File: src/rtl/rect_plotter.sv
// rect_plotter: fills a w x h rectangle one pixel per clock, clipping pixels past X_MAX/Y_MAX.
// Optional macro RECT_PLOTTER_CLEAR_EN adds a `clear` input that fills the whole screen.
module rect_plotter #(
    parameter int X_W      = 8,
    parameter int Y_W      = 7,
    parameter int COLOUR_W = 3,
    parameter int X_MAX    = 159,
    parameter int Y_MAX    = 119
) (
    input  logic                CLOCK_50,
    input  logic                reset,
    input  logic                start,
    input  logic [X_W-1:0]      x0,
    input  logic [Y_W-1:0]      y0,
    input  logic [X_W-1:0]      w,
    input  logic [Y_W-1:0]      h,
    input  logic [COLOUR_W-1:0] fill_colour,
`ifdef RECT_PLOTTER_CLEAR_EN
    input  logic                clear,
`endif
    output logic                busy,
    output logic                done,
    output logic [X_W-1:0]      x,
    output logic [Y_W-1:0]      y,
    output logic [COLOUR_W-1:0] colour,
    output logic                plot
);

    typedef enum logic [1:0] {IDLE, DRAW, DONE} state_t;

    localparam logic [X_W:0]   X_LIM  = (X_W+1)'(X_MAX);
    localparam logic [Y_W:0]   Y_LIM  = (Y_W+1)'(Y_MAX);
    localparam logic [X_W-1:0] X_ONE  = 1;
    localparam logic [Y_W-1:0] Y_ONE  = 1;
`ifdef RECT_PLOTTER_CLEAR_EN
    localparam logic [X_W-1:0] X_LAST = X_W'(X_MAX);
    localparam logic [Y_W-1:0] Y_LAST = Y_W'(Y_MAX);
`endif

    state_t state, state_n;
    logic [X_W-1:0]      x_base, x_base_n, last_cx, last_cx_n, cx, cx_n, x_n;
    logic [Y_W-1:0]      y_base, y_base_n, last_cy, last_cy_n, cy, cy_n, y_n;
    logic [COLOUR_W-1:0] col_r, col_n, colour_n;
    logic                plot_n, busy_n, done_n;
    logic [X_W-1:0]      sel_x0, sel_last_cx;
    logic [Y_W-1:0]      sel_y0, sel_last_cy;
    logic                sel_empty;
    logic [X_W:0]        px;
    logic [Y_W:0]        py;

    // Offsets run to last_cx/last_cy (w-1, h-1) so a full-width clear never needs w+1 bits.
    always_comb begin
        state_n   = state;
        x_base_n  = x_base;
        y_base_n  = y_base;
        last_cx_n = last_cx;
        last_cy_n = last_cy;
        col_n     = col_r;
        cx_n      = cx;
        cy_n      = cy;
        x_n       = x;
        y_n       = y;
        colour_n  = colour;
        plot_n    = 1'b0;
        busy_n    = 1'b0;
        done_n    = 1'b0;

        sel_x0      = x0;
        sel_y0      = y0;
        sel_last_cx = w - X_ONE;
        sel_last_cy = h - Y_ONE;
        sel_empty   = (w == '0) || (h == '0);
`ifdef RECT_PLOTTER_CLEAR_EN
        if (clear) begin
            sel_x0      = '0;
            sel_y0      = '0;
            sel_last_cx = X_LAST;
            sel_last_cy = Y_LAST;
            sel_empty   = 1'b0;
        end
`endif
        px = {1'b0, x_base} + {1'b0, cx};
        py = {1'b0, y_base} + {1'b0, cy};

        unique case (state)
            IDLE: begin
                if (start) begin
                    x_base_n  = sel_x0;
                    y_base_n  = sel_y0;
                    last_cx_n = sel_last_cx;
                    last_cy_n = sel_last_cy;
                    col_n     = fill_colour;
                    cx_n      = '0;
                    cy_n      = '0;
                    busy_n    = 1'b1;
                    if (sel_empty) begin
                        state_n = DONE;
                        done_n  = 1'b1;
                    end else begin
                        state_n  = DRAW;
                        px       = {1'b0, sel_x0};
                        py       = {1'b0, sel_y0};
                        x_n      = sel_x0;
                        y_n      = sel_y0;
                        colour_n = fill_colour;
                        plot_n   = (px <= X_LIM) && (py <= Y_LIM);
                    end
                end
            end
            DRAW: begin
                busy_n = 1'b1;
                if (cx == last_cx && cy == last_cy) begin
                    state_n = DONE;
                    done_n  = 1'b1;
                end else begin
                    if (cx == last_cx) begin
                        cx_n = '0;
                        cy_n = cy + Y_ONE;
                    end else begin
                        cx_n = cx + X_ONE;
                    end
                    px       = {1'b0, x_base} + {1'b0, cx_n};
                    py       = {1'b0, y_base} + {1'b0, cy_n};
                    x_n      = px[X_W-1:0];
                    y_n      = py[Y_W-1:0];
                    colour_n = col_r;
                    plot_n   = (px <= X_LIM) && (py <= Y_LIM);
                end
            end
            DONE: begin
                state_n = IDLE;
            end
            default: begin
                state_n = IDLE;
            end
        endcase
    end

    always_ff @(posedge CLOCK_50) begin
        if (reset) begin
            state   <= IDLE;
            x_base  <= '0;
            y_base  <= '0;
            last_cx <= '0;
            last_cy <= '0;
            col_r   <= '0;
            cx      <= '0;
            cy      <= '0;
            x       <= '0;
            y       <= '0;
            colour  <= '0;
            plot    <= 1'b0;
            busy    <= 1'b0;
            done    <= 1'b0;
        end else begin
            state   <= state_n;
            x_base  <= x_base_n;
            y_base  <= y_base_n;
            last_cx <= last_cx_n;
            last_cy <= last_cy_n;
            col_r   <= col_n;
            cx      <= cx_n;
            cy      <= cy_n;
            x       <= x_n;
            y       <= y_n;
            colour  <= colour_n;
            plot    <= plot_n;
            busy    <= busy_n;
            done    <= done_n;
        end
    end

endmodule

File: config.mk
export PLATFORM = ihp-sg13g2
export DESIGN_NAME = rect_plotter
export DESIGN_NICKNAME = d
export VERILOG_FILES = /design/src/rtl/rect_plotter.sv
export SDC_FILE = /design/constraint.sdc
export NUM_CORES = 1
export LEC_CHECK = 0
export ABC_CLOCK_PERIOD_IN_PS = 2540
export BUFFER_PORTS_ARGS = -buffer_cell sg13g2_buf_2
export CORE_AREA = 18 18 187 190
export CTS_BUF_LIST = sg13g2_buf_8
export DETAILED_ROUTE_END_ITERATION = 10
export DIE_AREA = 0 0 205 208
export GPL_ROUTABILITY_DRIVEN = 1
export GPL_TIMING_DRIVEN = 0
export PLACE_DENSITY = 0.43
export SYNTH_ARGS = -nofsm -noshare
export SYNTH_HDL_FRONTEND = slang
export SYNTH_SLANG_ARGS = --single-unit
File: constraint.sdc
create_clock -name CLOCK_50 -period 2.54 [get_ports CLOCK_50]
set_clock_uncertainty 0.2 [all_clocks]
set_input_delay 0.508 -clock CLOCK_50 [delete_from_list [all_inputs] [get_ports CLOCK_50]]
set_output_delay 0.508 -clock CLOCK_50 [all_outputs]
set_load 0.01 [all_outputs]
==> results.toml, run 1 <==
[timing]
finalSetupViolCount = 0
drv_fanout = 1
finalCriticalPeriod_ps = 2377
slew_violations = 0
holdWs_ps = 95.51
timing.final.crit_share = 0.9358
slew-limit-headroom = 0.8563
rsz0062_at_grt = "false"
worstMarginPinSlew_ps = 360.3
worst_slack_ps = 163.1
hold_viol = 0
max_freq_ghz = 0.4207

[worst_setup_path]
crit_path_start_kind = "primary input"
worst-path-max-fanout = 8
worstSetupPathType = "in2reg"
cp_cell_sequence = "buf_2 > or3_1 > buf_1 > nor3_2 > nor2b_2 > nor2b_2 > a22oi_1 > a22oi_1 > nor2_1 > buf_2 > buf_1 > buf_2 > buf_2 > o21ai_1 > nor2_1"
arrival_ps = 2280
critPathRequiredTime_ps = 2450
cp_slowest_cell = "nor2b_2"
endpoint_kind = "flip-flop"
slowest_delay_ps = 160
critPathMostFrequentCell = "buf_2"

[clock_network]
clockRootBuffer = "buf_8"
cts_made_buffers = 17
clk_latency_ps = 240
postCtsHoldBufs = 0
clk_path_buf_depth = 2
clkSlewWorstSetupHoldPaths_ps = 30
cts_sinks = 71
cts_tree = "done"
h-tree-depth = 4

[floorplanning]
initial_core_util = 0.2950
n_tap_cell = 0
ioPinCount = 57
die_w_um = 205
die_area_sq_um = 42640
die-height_um = 208
coreArea_sq_um = 28660
rows = 45

[cells_and_area]
antenna_cells = 0
drive_gt1_frac = 0.1480
fill_cells = 1947
final_core_util = 0.3603
nNetsFinal = 806
syn2layout_area_growth_pct = 22.13
design_area_sq_um = 10330

[global_routing]
grt_max_degree = 17
grt_pass1_wl_um = 32610
track_usage = 0.07087
gr-total-overflow = 0
grt_pass1_vias = 4537
antenna_found_initial = 0

[drt]
dr.pass1.iters = 4
drc = 0
wl_metal4_um = 657
wire_per_inst_um = 27.90
wirelength_um = 21680
wl_metal3_um = 9309
vias_per_cell = 5.707
top_layer_used = "Metal4"
ant_nets = 0
drt_iter0_drc = 204
via_count = 4434
wl_metal2_um = 11710

[logic_synthesis]
synthCells = 579
synthSimpleGateAreaFrac = 0.2449
synth.avg_cell_area_sq_um = 14.60
synth_top_area_frac = 0.4114
synth.distinct_cells = 37
synth_comb_area_leader = "simple AND/OR/NAND/NOR gates"
synthMuxAreaShare = 0
yosys_warnings = 1
ys_seq_elements = 71
yosys.area.top_type = "dfrbpq_1"
synth_xor_xnor_area_share = 0.09099
synth_area_sq_um = 8455
synth_compound_area_frac = 0.1740
synthFlopType = "dfrbpq_1"
ys_top_cells_by_area = "dfrbpq_1, a21oi_1, nand2_1"
ys_seq_area_frac = 0.4114

[power_and_ir_drop]
power_w = 0.002962
leakage_nw = 1177
ir_worst_vdd_v = 0.007964
power_density_nw_per_um2 = 286.8

[placed_design]
place_area_sq_um = 9709
port_buffers = 55
finalWeightedCongestion = 0.4842
dp_hpwl_um = 17340
place_ws_ps = -530.8

[run_status]
status = "finished, violations left"
violations = "max-fanout violations"

[job]
drv_cap = 0

[hold_path]
hp-class = "reg2reg"
-- cells by family after synthesis --
logic type,after synthesis
buffers and inverters,62
AND/OR/NAND/NOR,238
AO/OA/AOI/OAI,154
XOR/XNOR,53
flip-flops,71
other,1
-- placed cells by master (no fill, tap or decap), types with 3 or more instances in the layout --
cell type / count
buf_8: 22
nand3_1: 19
a22oi_1: 7
inv_1: 20
nand3b_1: 3
a21oi_2: 4
xnor2_1: 28
nor2_1: 42
nor4_2: 3
a221oi_1: 4
a21o_1: 8
buf_1: 73
nand2b_1: 8
a21oi_1: 77
o21ai_1: 54
nor2b_1: 9
nor3_1: 8
xor2_1: 25
tiehi: 71
buf_2: 61
nor4_1: 3
nand2_1: 91
and2_1: 10
nand4_1: 12
nor3_2: 3
or2_1: 4
dfrbpq_1: 70
or3_1: 11
buf_4: 12
-- registers in the layout, indices dropped and copies added, names as in the netlist --
| name | flops |
|---|---|
| y_base | 7 |
| colour | 3 |
| last_cy | 7 |
| plot | 1 |
| last_cx | 8 |
| done | 1 |
| x_base | 8 |
| busy | 1 |
| state | 2 |
| y | 7 |
| cx | 8 |
| col_r | 3 |
| x | 8 |
| cy | 7 |
-- final timing paths --
kind	startpoint	to	slack (ps)	cells past startpoint
hold reg to reg	x[1]$_SDFFE_PP0P_	x[1]$_SDFFE_PP0P_	100	2
setup / recovery	w[0]	y[3]$_SDFFE_PP0P_	160	15
setup reg to reg	cx[3]$_SDFFE_PP0P_	y[5]$_SDFFE_PP0P_	170	17
hold / removal	x[1]$_SDFFE_PP0P_	x[1]$_SDFFE_PP0P_	100	2
-- what timing repair did --
action	4_1_cts	5_1_grt
gates resized for setup	3	13
pin swaps	3	10
endpoints found under the setup margin	15	16
setup buffers	9	4
-- critical path: cells and delay by family --
family | cells | cell delay (ps)
AOI/OAI and AO/OA | 3 | 390
and+or+nand+nor | 6 | 680
buffers and inverters | 6 | 700
-- through the flow --
stage | TNS, ps | cells
5_1_grt | 0 | 777
4_1_cts | 0 | 773
2_1_floorplan | 0 | 649
3_5_place_dp | -6472 | 738
6_report | 0 | 777
3_3_place_gp | -655.5 | 704
-- per-layer routing --
layer	global-route usage	vias up
Metal2	0.1812	1990
Metal4	0	0
Metal1	-	2350
Metal5	0	-
Metal3	0.1108	94
-- where the power goes --
group / internal (W) / switching [W]
Clock: 0.000497 / 0.000337
Sequential: 0.00162 / 0.0000334
Combinational: 0.000176 / 0.000296
-- cell type report --
type	instances	area (sq um)	area share
Multi-Input combinational cell	445	4355	0.4217
Sequential cell	71	3480	0.3370
Timing Repair Buffer	102	867.3	0.08399
Buffer	51	598.8	0.05799
Tie cell	71	515.3	0.04990
Clock buffer	17	401.0	0.03883
Inverter	11	59.88	0.005799
Clock inverter	9	48.99	0.004744
-- cell usage after synthesis (8+ instances only) --
master     n
a21o_1     8
a21oi_1   79
and2_1    10
buf_1     32
buf_4      9
dfrbpq_1  71
inv_1     11
nand2_1   91
nand2b_1   8
nand3_1   19
nand4_1   12
nor2_1    43
nor2b_1   10
nor3_1    10
o21ai_1   54
or3_1     11
xnor2_1   28
xor2_1    25
No activity file was read; power rests on OpenSTA's default activity.
==> inputs of run 2 (changes only) <==
--- a/config.mk
+++ b/config.mk
@@ -14,6 +14,7 @@
 export GPL_ROUTABILITY_DRIVEN = 1
 export GPL_TIMING_DRIVEN = 0
 export PLACE_DENSITY = 0.43
+export RECOVER_POWER = 25
 export SYNTH_ARGS = -nofsm -noshare
 export SYNTH_HDL_FRONTEND = slang
 export SYNTH_SLANG_ARGS = --single-unit
==> run 2 against run 1 <==
The run still ends with max-fanout violations unresolved; critical path depth is 2 higher; die area is the same; sequential cell count did not move; core utilization is 0.13 points lower; global-route usage did not move; power fell by 0.30%; critical path type is now reg2reg; critical endpoint is now y[5]$_SDFFE_PP0P_; highest routed layer unchanged.
==> results.toml, run 2 (synthesis gave the netlist of run 1 again) <==
[clock_network]
h-tree-depth = 4
cts_tree = "done"
cts_made_buffers = 17
clk_path_buf_depth = 2
postCtsHoldBufs = 0
cts_sinks = 71
clk_latency_ps = 230
clkSlewWorstSetupHoldPaths_ps = 30
clockRootBuffer = "buf_8"

[global_routing]
grt_max_degree = 17
antenna_found_initial = 0
grt_pass1_vias = 4537
grt_pass1_wl_um = 32610
track_usage = 0.07087
gr-total-overflow = 0

[floorplanning]
die_area_sq_um = 42640
rows = 45
die_w_um = 205
coreArea_sq_um = 28660
ioPinCount = 57
initial_core_util = 0.2950
die-height_um = 208
n_tap_cell = 0

[run_status]
violations = "max-fanout violations"
status = "finished, violations left"

[worst_setup_path]
worst-path-max-fanout = 8
cp_cell_sequence = "buf_16 > buf_4 > xor2_1 > nor4_2 > and3_1 > buf_8 > nand3_1 > xor2_1 > xnor2_1 > buf_1 > buf_1 > buf_1 > buf_1 > buf_1 > xnor2_1 > nand2_1 > a21oi_2"
crit_path_start_kind = "flip-flop"
crit_buf_inv = 8
critPathRequiredTime_ps = 2450
slowest_delay_ps = 200
endpoint_kind = "flip-flop"
critPathTopFamily = "buffers and inverters"
cp_slowest_cell = "dfrbpq_2"
critPathMostFrequentCell = "buf_1"
worstSetupPathType = "reg2reg"
arrival_ps = 2280

[cells_and_area]
fill_cells = 1959
drive_gt1_frac = 0.1210
syn2layout_area_growth_pct = 21.67
nNetsFinal = 806
multi_input_area_sq_um = 4355
antenna_cells = 0
design_area_sq_um = 10290
layout_common_cells = "buf_1, nand2_1, a21oi_1, tiehi, dfrbpq_1"
layout_commonest_cell = "buf_1"
ff_latch_area_sq_um = 3480
final_core_util = 0.3590

[timing]
timing.final.crit_share = 0.9347
drv_fanout = 1
worst_slack_ps = 165.9
slew_violations = 0
hold_viol = 0
rsz0062_at_grt = "false"
finalCriticalPeriod_ps = 2374
tns_ps = 0
worstMarginPinSlew_ps = 360.4
slew-limit-headroom = 0.8563
finalSetupViolCount = 0
max_freq_ghz = 0.4212

[job]
drv_cap = 0

[drt]
ant_nets = 0
via_count = 4417
drt_iter0_drc = 198
wl_metal4_um = 799
wire_per_inst_um = 27.83
wl_metal3_um = 9253
wl_metal2_um = 11570
drc = 0
wirelength_um = 21620
dr.pass1.iters = 4
vias_per_cell = 5.685

[power_and_ir_drop]
leakage_nw = 1176
power_density_nw_per_um2 = 287.0
power_w = 0.002953
ir_worst_vdd_v = 0.007929

[placed_design]
place_area_sq_um = 9709
place_ws_ps = -530.8
dp_hpwl_um = 17340
port_buffers = 55
finalWeightedCongestion = 0.4842

[hold_path]
hp-class = "reg2reg"
==> run 2: cell count changes in the layout (fill, tap and decap cells not counted) <==
cell / before / now
buf_2: 61 / 40
buf_1: 73 / 94
==> run 2: power by group <==
part / switching [W] / total (W) / internal (W)
Combinational: 0.000295 / 0.000464 / 0.000169
Clock: 0.000337 / 0.000835 / 0.000497
Sequential: 0.0000328 / 0.00165 / 0.00162
Total: 0.000664 / 0.00295 / 0.00229
==> run 2: worst paths after layout <==
| kind | start | to | slack, ps | depth (start not counted) |
|---|---|---|---|---|
| setup / recovery | cx[3]$_SDFFE_PP0P_ | y[5]$_SDFFE_PP0P_ | 170 | 17 |
| hold / removal | x[1]$_SDFFE_PP0P_ | x[1]$_SDFFE_PP0P_ | 90 | 2 |
| setup reg to reg | cx[3]$_SDFFE_PP0P_ | y[5]$_SDFFE_PP0P_ | 170 | 17 |
| hold reg to reg | x[1]$_SDFFE_PP0P_ | x[1]$_SDFFE_PP0P_ | 90 | 2 |
==> run 2: area by class of cell <==
class,instances,share of cell area
Tie cell,71,0.05009
Inverter,11,0.005820
Sequential cell,71,0.3383
Clock buffer,17,0.03898
Timing Repair Buffer,102,0.08060
Multi-Input combinational cell,445,0.4233
Clock inverter,9,0.004762
Buffer,51,0.05820
==> run 2: layer usage <==
layer / GRT usage / part of all wire
Metal2: 0.1812 / 0.54
Metal3: 0.1108 / 0.43
Metal4: 0 / 0.037
Metal5: 0 / 0
==> run 2: worst register-to-register path, delay by kind of cell (launching register included) <==
kind                   cells  stage delay (ps)
XOR/XNOR                   4              550
buffers and inverters      8              680
flip-flops                 1              200
AND/OR/NAND/NOR            4              530
AO/OA/AOI/OAI              1               80
==> run 2: through the flow <==
stage / cells / hold WS [ps]
2_1_floorplan: 649 / 77.69
3_3_place_gp: 704 / 88.89
3_5_place_dp: 738 / 90.36
4_1_cts: 773 / 98.45
5_1_grt: 777 / 110.6
6_report: 777 / 93.68
==> run 2: repair_timing <==
action / CTS / global route
pin swaps: 3 / 10
setup buffers: 9 / 4
gates resized for setup: 3 / 13
setup endpoints to repair: 15 / 16
==> inputs of run 3 (changes only) <==
--- a/config.mk
+++ b/config.mk
@@ -13,6 +13,7 @@
 export DIE_AREA = 0 0 205 208
 export GPL_ROUTABILITY_DRIVEN = 1
 export GPL_TIMING_DRIVEN = 0
+export MAX_ROUTING_LAYER = Metal4
 export PLACE_DENSITY = 0.43
 export RECOVER_POWER = 25
 export SYNTH_ARGS = -nofsm -noshare
==> run 3 against run 2 <==
The flow still finishes with violations (max-fanout violations); final area is 0.21% lower; core utilization is 0.076 points lower; sequential cell count stayed put; combinational power hardly changed; register-to-register slack hardly changed; sequential power hardly changed; power hardly changed; wire length hardly changed; largest cell class unchanged.
==> results.toml, run 3 (synthesis gave the netlist of run 1 again) <==
[run_status]
violations = "max-fanout violations"
status = "finished, violations left"

[drt]
wl_metal2_um = 11540
drc = 0
wl_metal3_um = 9310
wirelength_um = 21610
via_count = 4404
wl_metal4_um = 768
ant_nets = 0
vias_per_cell = 5.690
drt_iter0_drc = 188
top_layer_used = "Metal4"
wire_per_inst_um = 27.93
dr.pass1.iters = 4

[cells_and_area]
drive_gt1_frac = 0.1214
nNetsFinal = 803
layout_common_cells = "buf_1, nand2_1, a21oi_1, tiehi, dfrbpq_1"
syn2layout_area_growth_pct = 21.42
antenna_cells = 0
final_cells = 774
fill_cells = 1957

[floorplanning]
die-height_um = 208
rows = 45
n_tap_cell = 0
initial_core_util = 0.2950
ioPinCount = 57
die_area_sq_um = 42640
die_w_um = 205
coreArea_sq_um = 28660

[worst_setup_path]
startpoint = "cx[3]$_SDFFE_PP0P_"
endpoint_kind = "flip-flop"
worst-path-max-fanout = 8
crit_path_start_kind = "flip-flop"
reg2reg_from = "cx[3]$_SDFFE_PP0P_"
arrival_ps = 2300
critPathRequiredTime_ps = 2450
worstSetupPathType = "reg2reg"

[timing]
drv_fanout = 1
slew-limit-headroom = 0.8550
rsz0062_at_grt = "false"
hold_viol = 0
slew_violations = 0
tns_ps = 0
finalSetupViolCount = 0
finalCriticalPeriod_ps = 2386
timing.final.crit_share = 0.9394
max_freq_ghz = 0.4191
worstMarginPinSlew_ps = 363.7
worst_slack_ps = 153.9

[power_and_ir_drop]
leakage_nw = 1178
ir_worst_vdd_v = 0.007955
power_density_nw_per_um2 = 287.9

[placed_design]
dp_hpwl_um = 17340
place_ws_ps = -530.8
finalWeightedCongestion = 0.5988
port_buffers = 55
dpl.cell_count = 738

[global_routing]
track_usage = 0.09856
grt_pass1_vias = 4558
grt_max_degree = 17
gr-total-overflow = 0
grt_pass1_wl_um = 32630
antenna_found_initial = 0

[hold_path]
hp-class = "reg2reg"
min_from = "x[1]$_SDFFE_PP0P_"

[clock_network]
clkSlewWorstSetupHoldPaths_ps = 30
clockRootBuffer = "buf_8"
cts_sinks = 71
cts_tree = "done"
postCtsHoldBufs = 0
cts_made_buffers = 17
clk_path_buf_depth = 2
clk_latency_ps = 240
h-tree-depth = 4

[job]
drv_cap = 0
==> run 3: per-layer routing <==
metal	vias to the layer above	GRT usage
Metal1	2342	-
Metal5	-	-
Metal4	0	0
Metal3	79	0.1108
Metal2	1983	0.1810
==> run 3: final timing paths <==
kind | endpoint | slack, ps | cells past startpoint
max | y[5]$_SDFFE_PP0P_ | 150 | 17
min | x[1]$_SDFFE_PP0P_ | 90 | 2
max reg2reg | y[5]$_SDFFE_PP0P_ | 150 | 17
min reg2reg | x[1]$_SDFFE_PP0P_ | 90 | 2
==> run 3: worst max-delay path, stage by stage (launching register included) <==
cell and delay, ps:
dfrbpq_2 200, buf_16 70, buf_4 110, xor2_1 120
nor4_2 150, and3_1 180, buf_8 100, nand3_1 120
xor2_1 150, xnor2_1 200, buf_1 120, buf_1 80
buf_1 70, buf_1 60, buf_1 70, xnor2_1 80
nand2_1 80, a21oi_2 80
==> run 3: cell type report <==
class | instances | area, sq um | share of cell area
clock buffers | 17 | 401.0 | 0.03906
inverters | 11 | 59.88 | 0.005832
clock inverters | 9 | 48.99 | 0.004772
flip-flops and latches | 71 | 3480 | 0.3390
repair buffers | 99 | 807.4 | 0.07865
tie cells | 71 | 515.3 | 0.05019
multi-input cells | 445 | 4355 | 0.4242
plain buffers | 51 | 598.8 | 0.05832
==> run 3: metrics by stage <==
stage / hold WS (ps) / cell area, sq um / util / power, W
2_1_floorplan: 77.69 / 8963 / - / 0.001935
3_3_place_gp: 88.89 / 9462 / 0.3302 / 0.002104
3_5_place_dp: 90.36 / 9709 / 0.3388 / 0.002139
4_1_cts: 98.45 / 10240 / 0.3572 / 0.002995
5_1_grt: 110.6 / 10270 / 0.3582 / 0.003088
6_report: 94.59 / 10270 / 0.3582 / 0.002955
==> run 3: repair_timing <==
action / CTS / global route
pin swaps: 3 / 10
setup buffers: 9 / 1
gates resized for setup: 3 / 13
setup endpoints to repair: 15 / 17
==> run 3: power by group <==
group / switching (W) / total, W / internal (W)
combinational: 0.000296 / 0.000465 / 0.000169
sequential: 0.0000325 / 0.00165 / 0.00162
clock: 0.000338 / 0.000837 / 0.000497
total: 0.000666 / 0.00296 / 0.00229
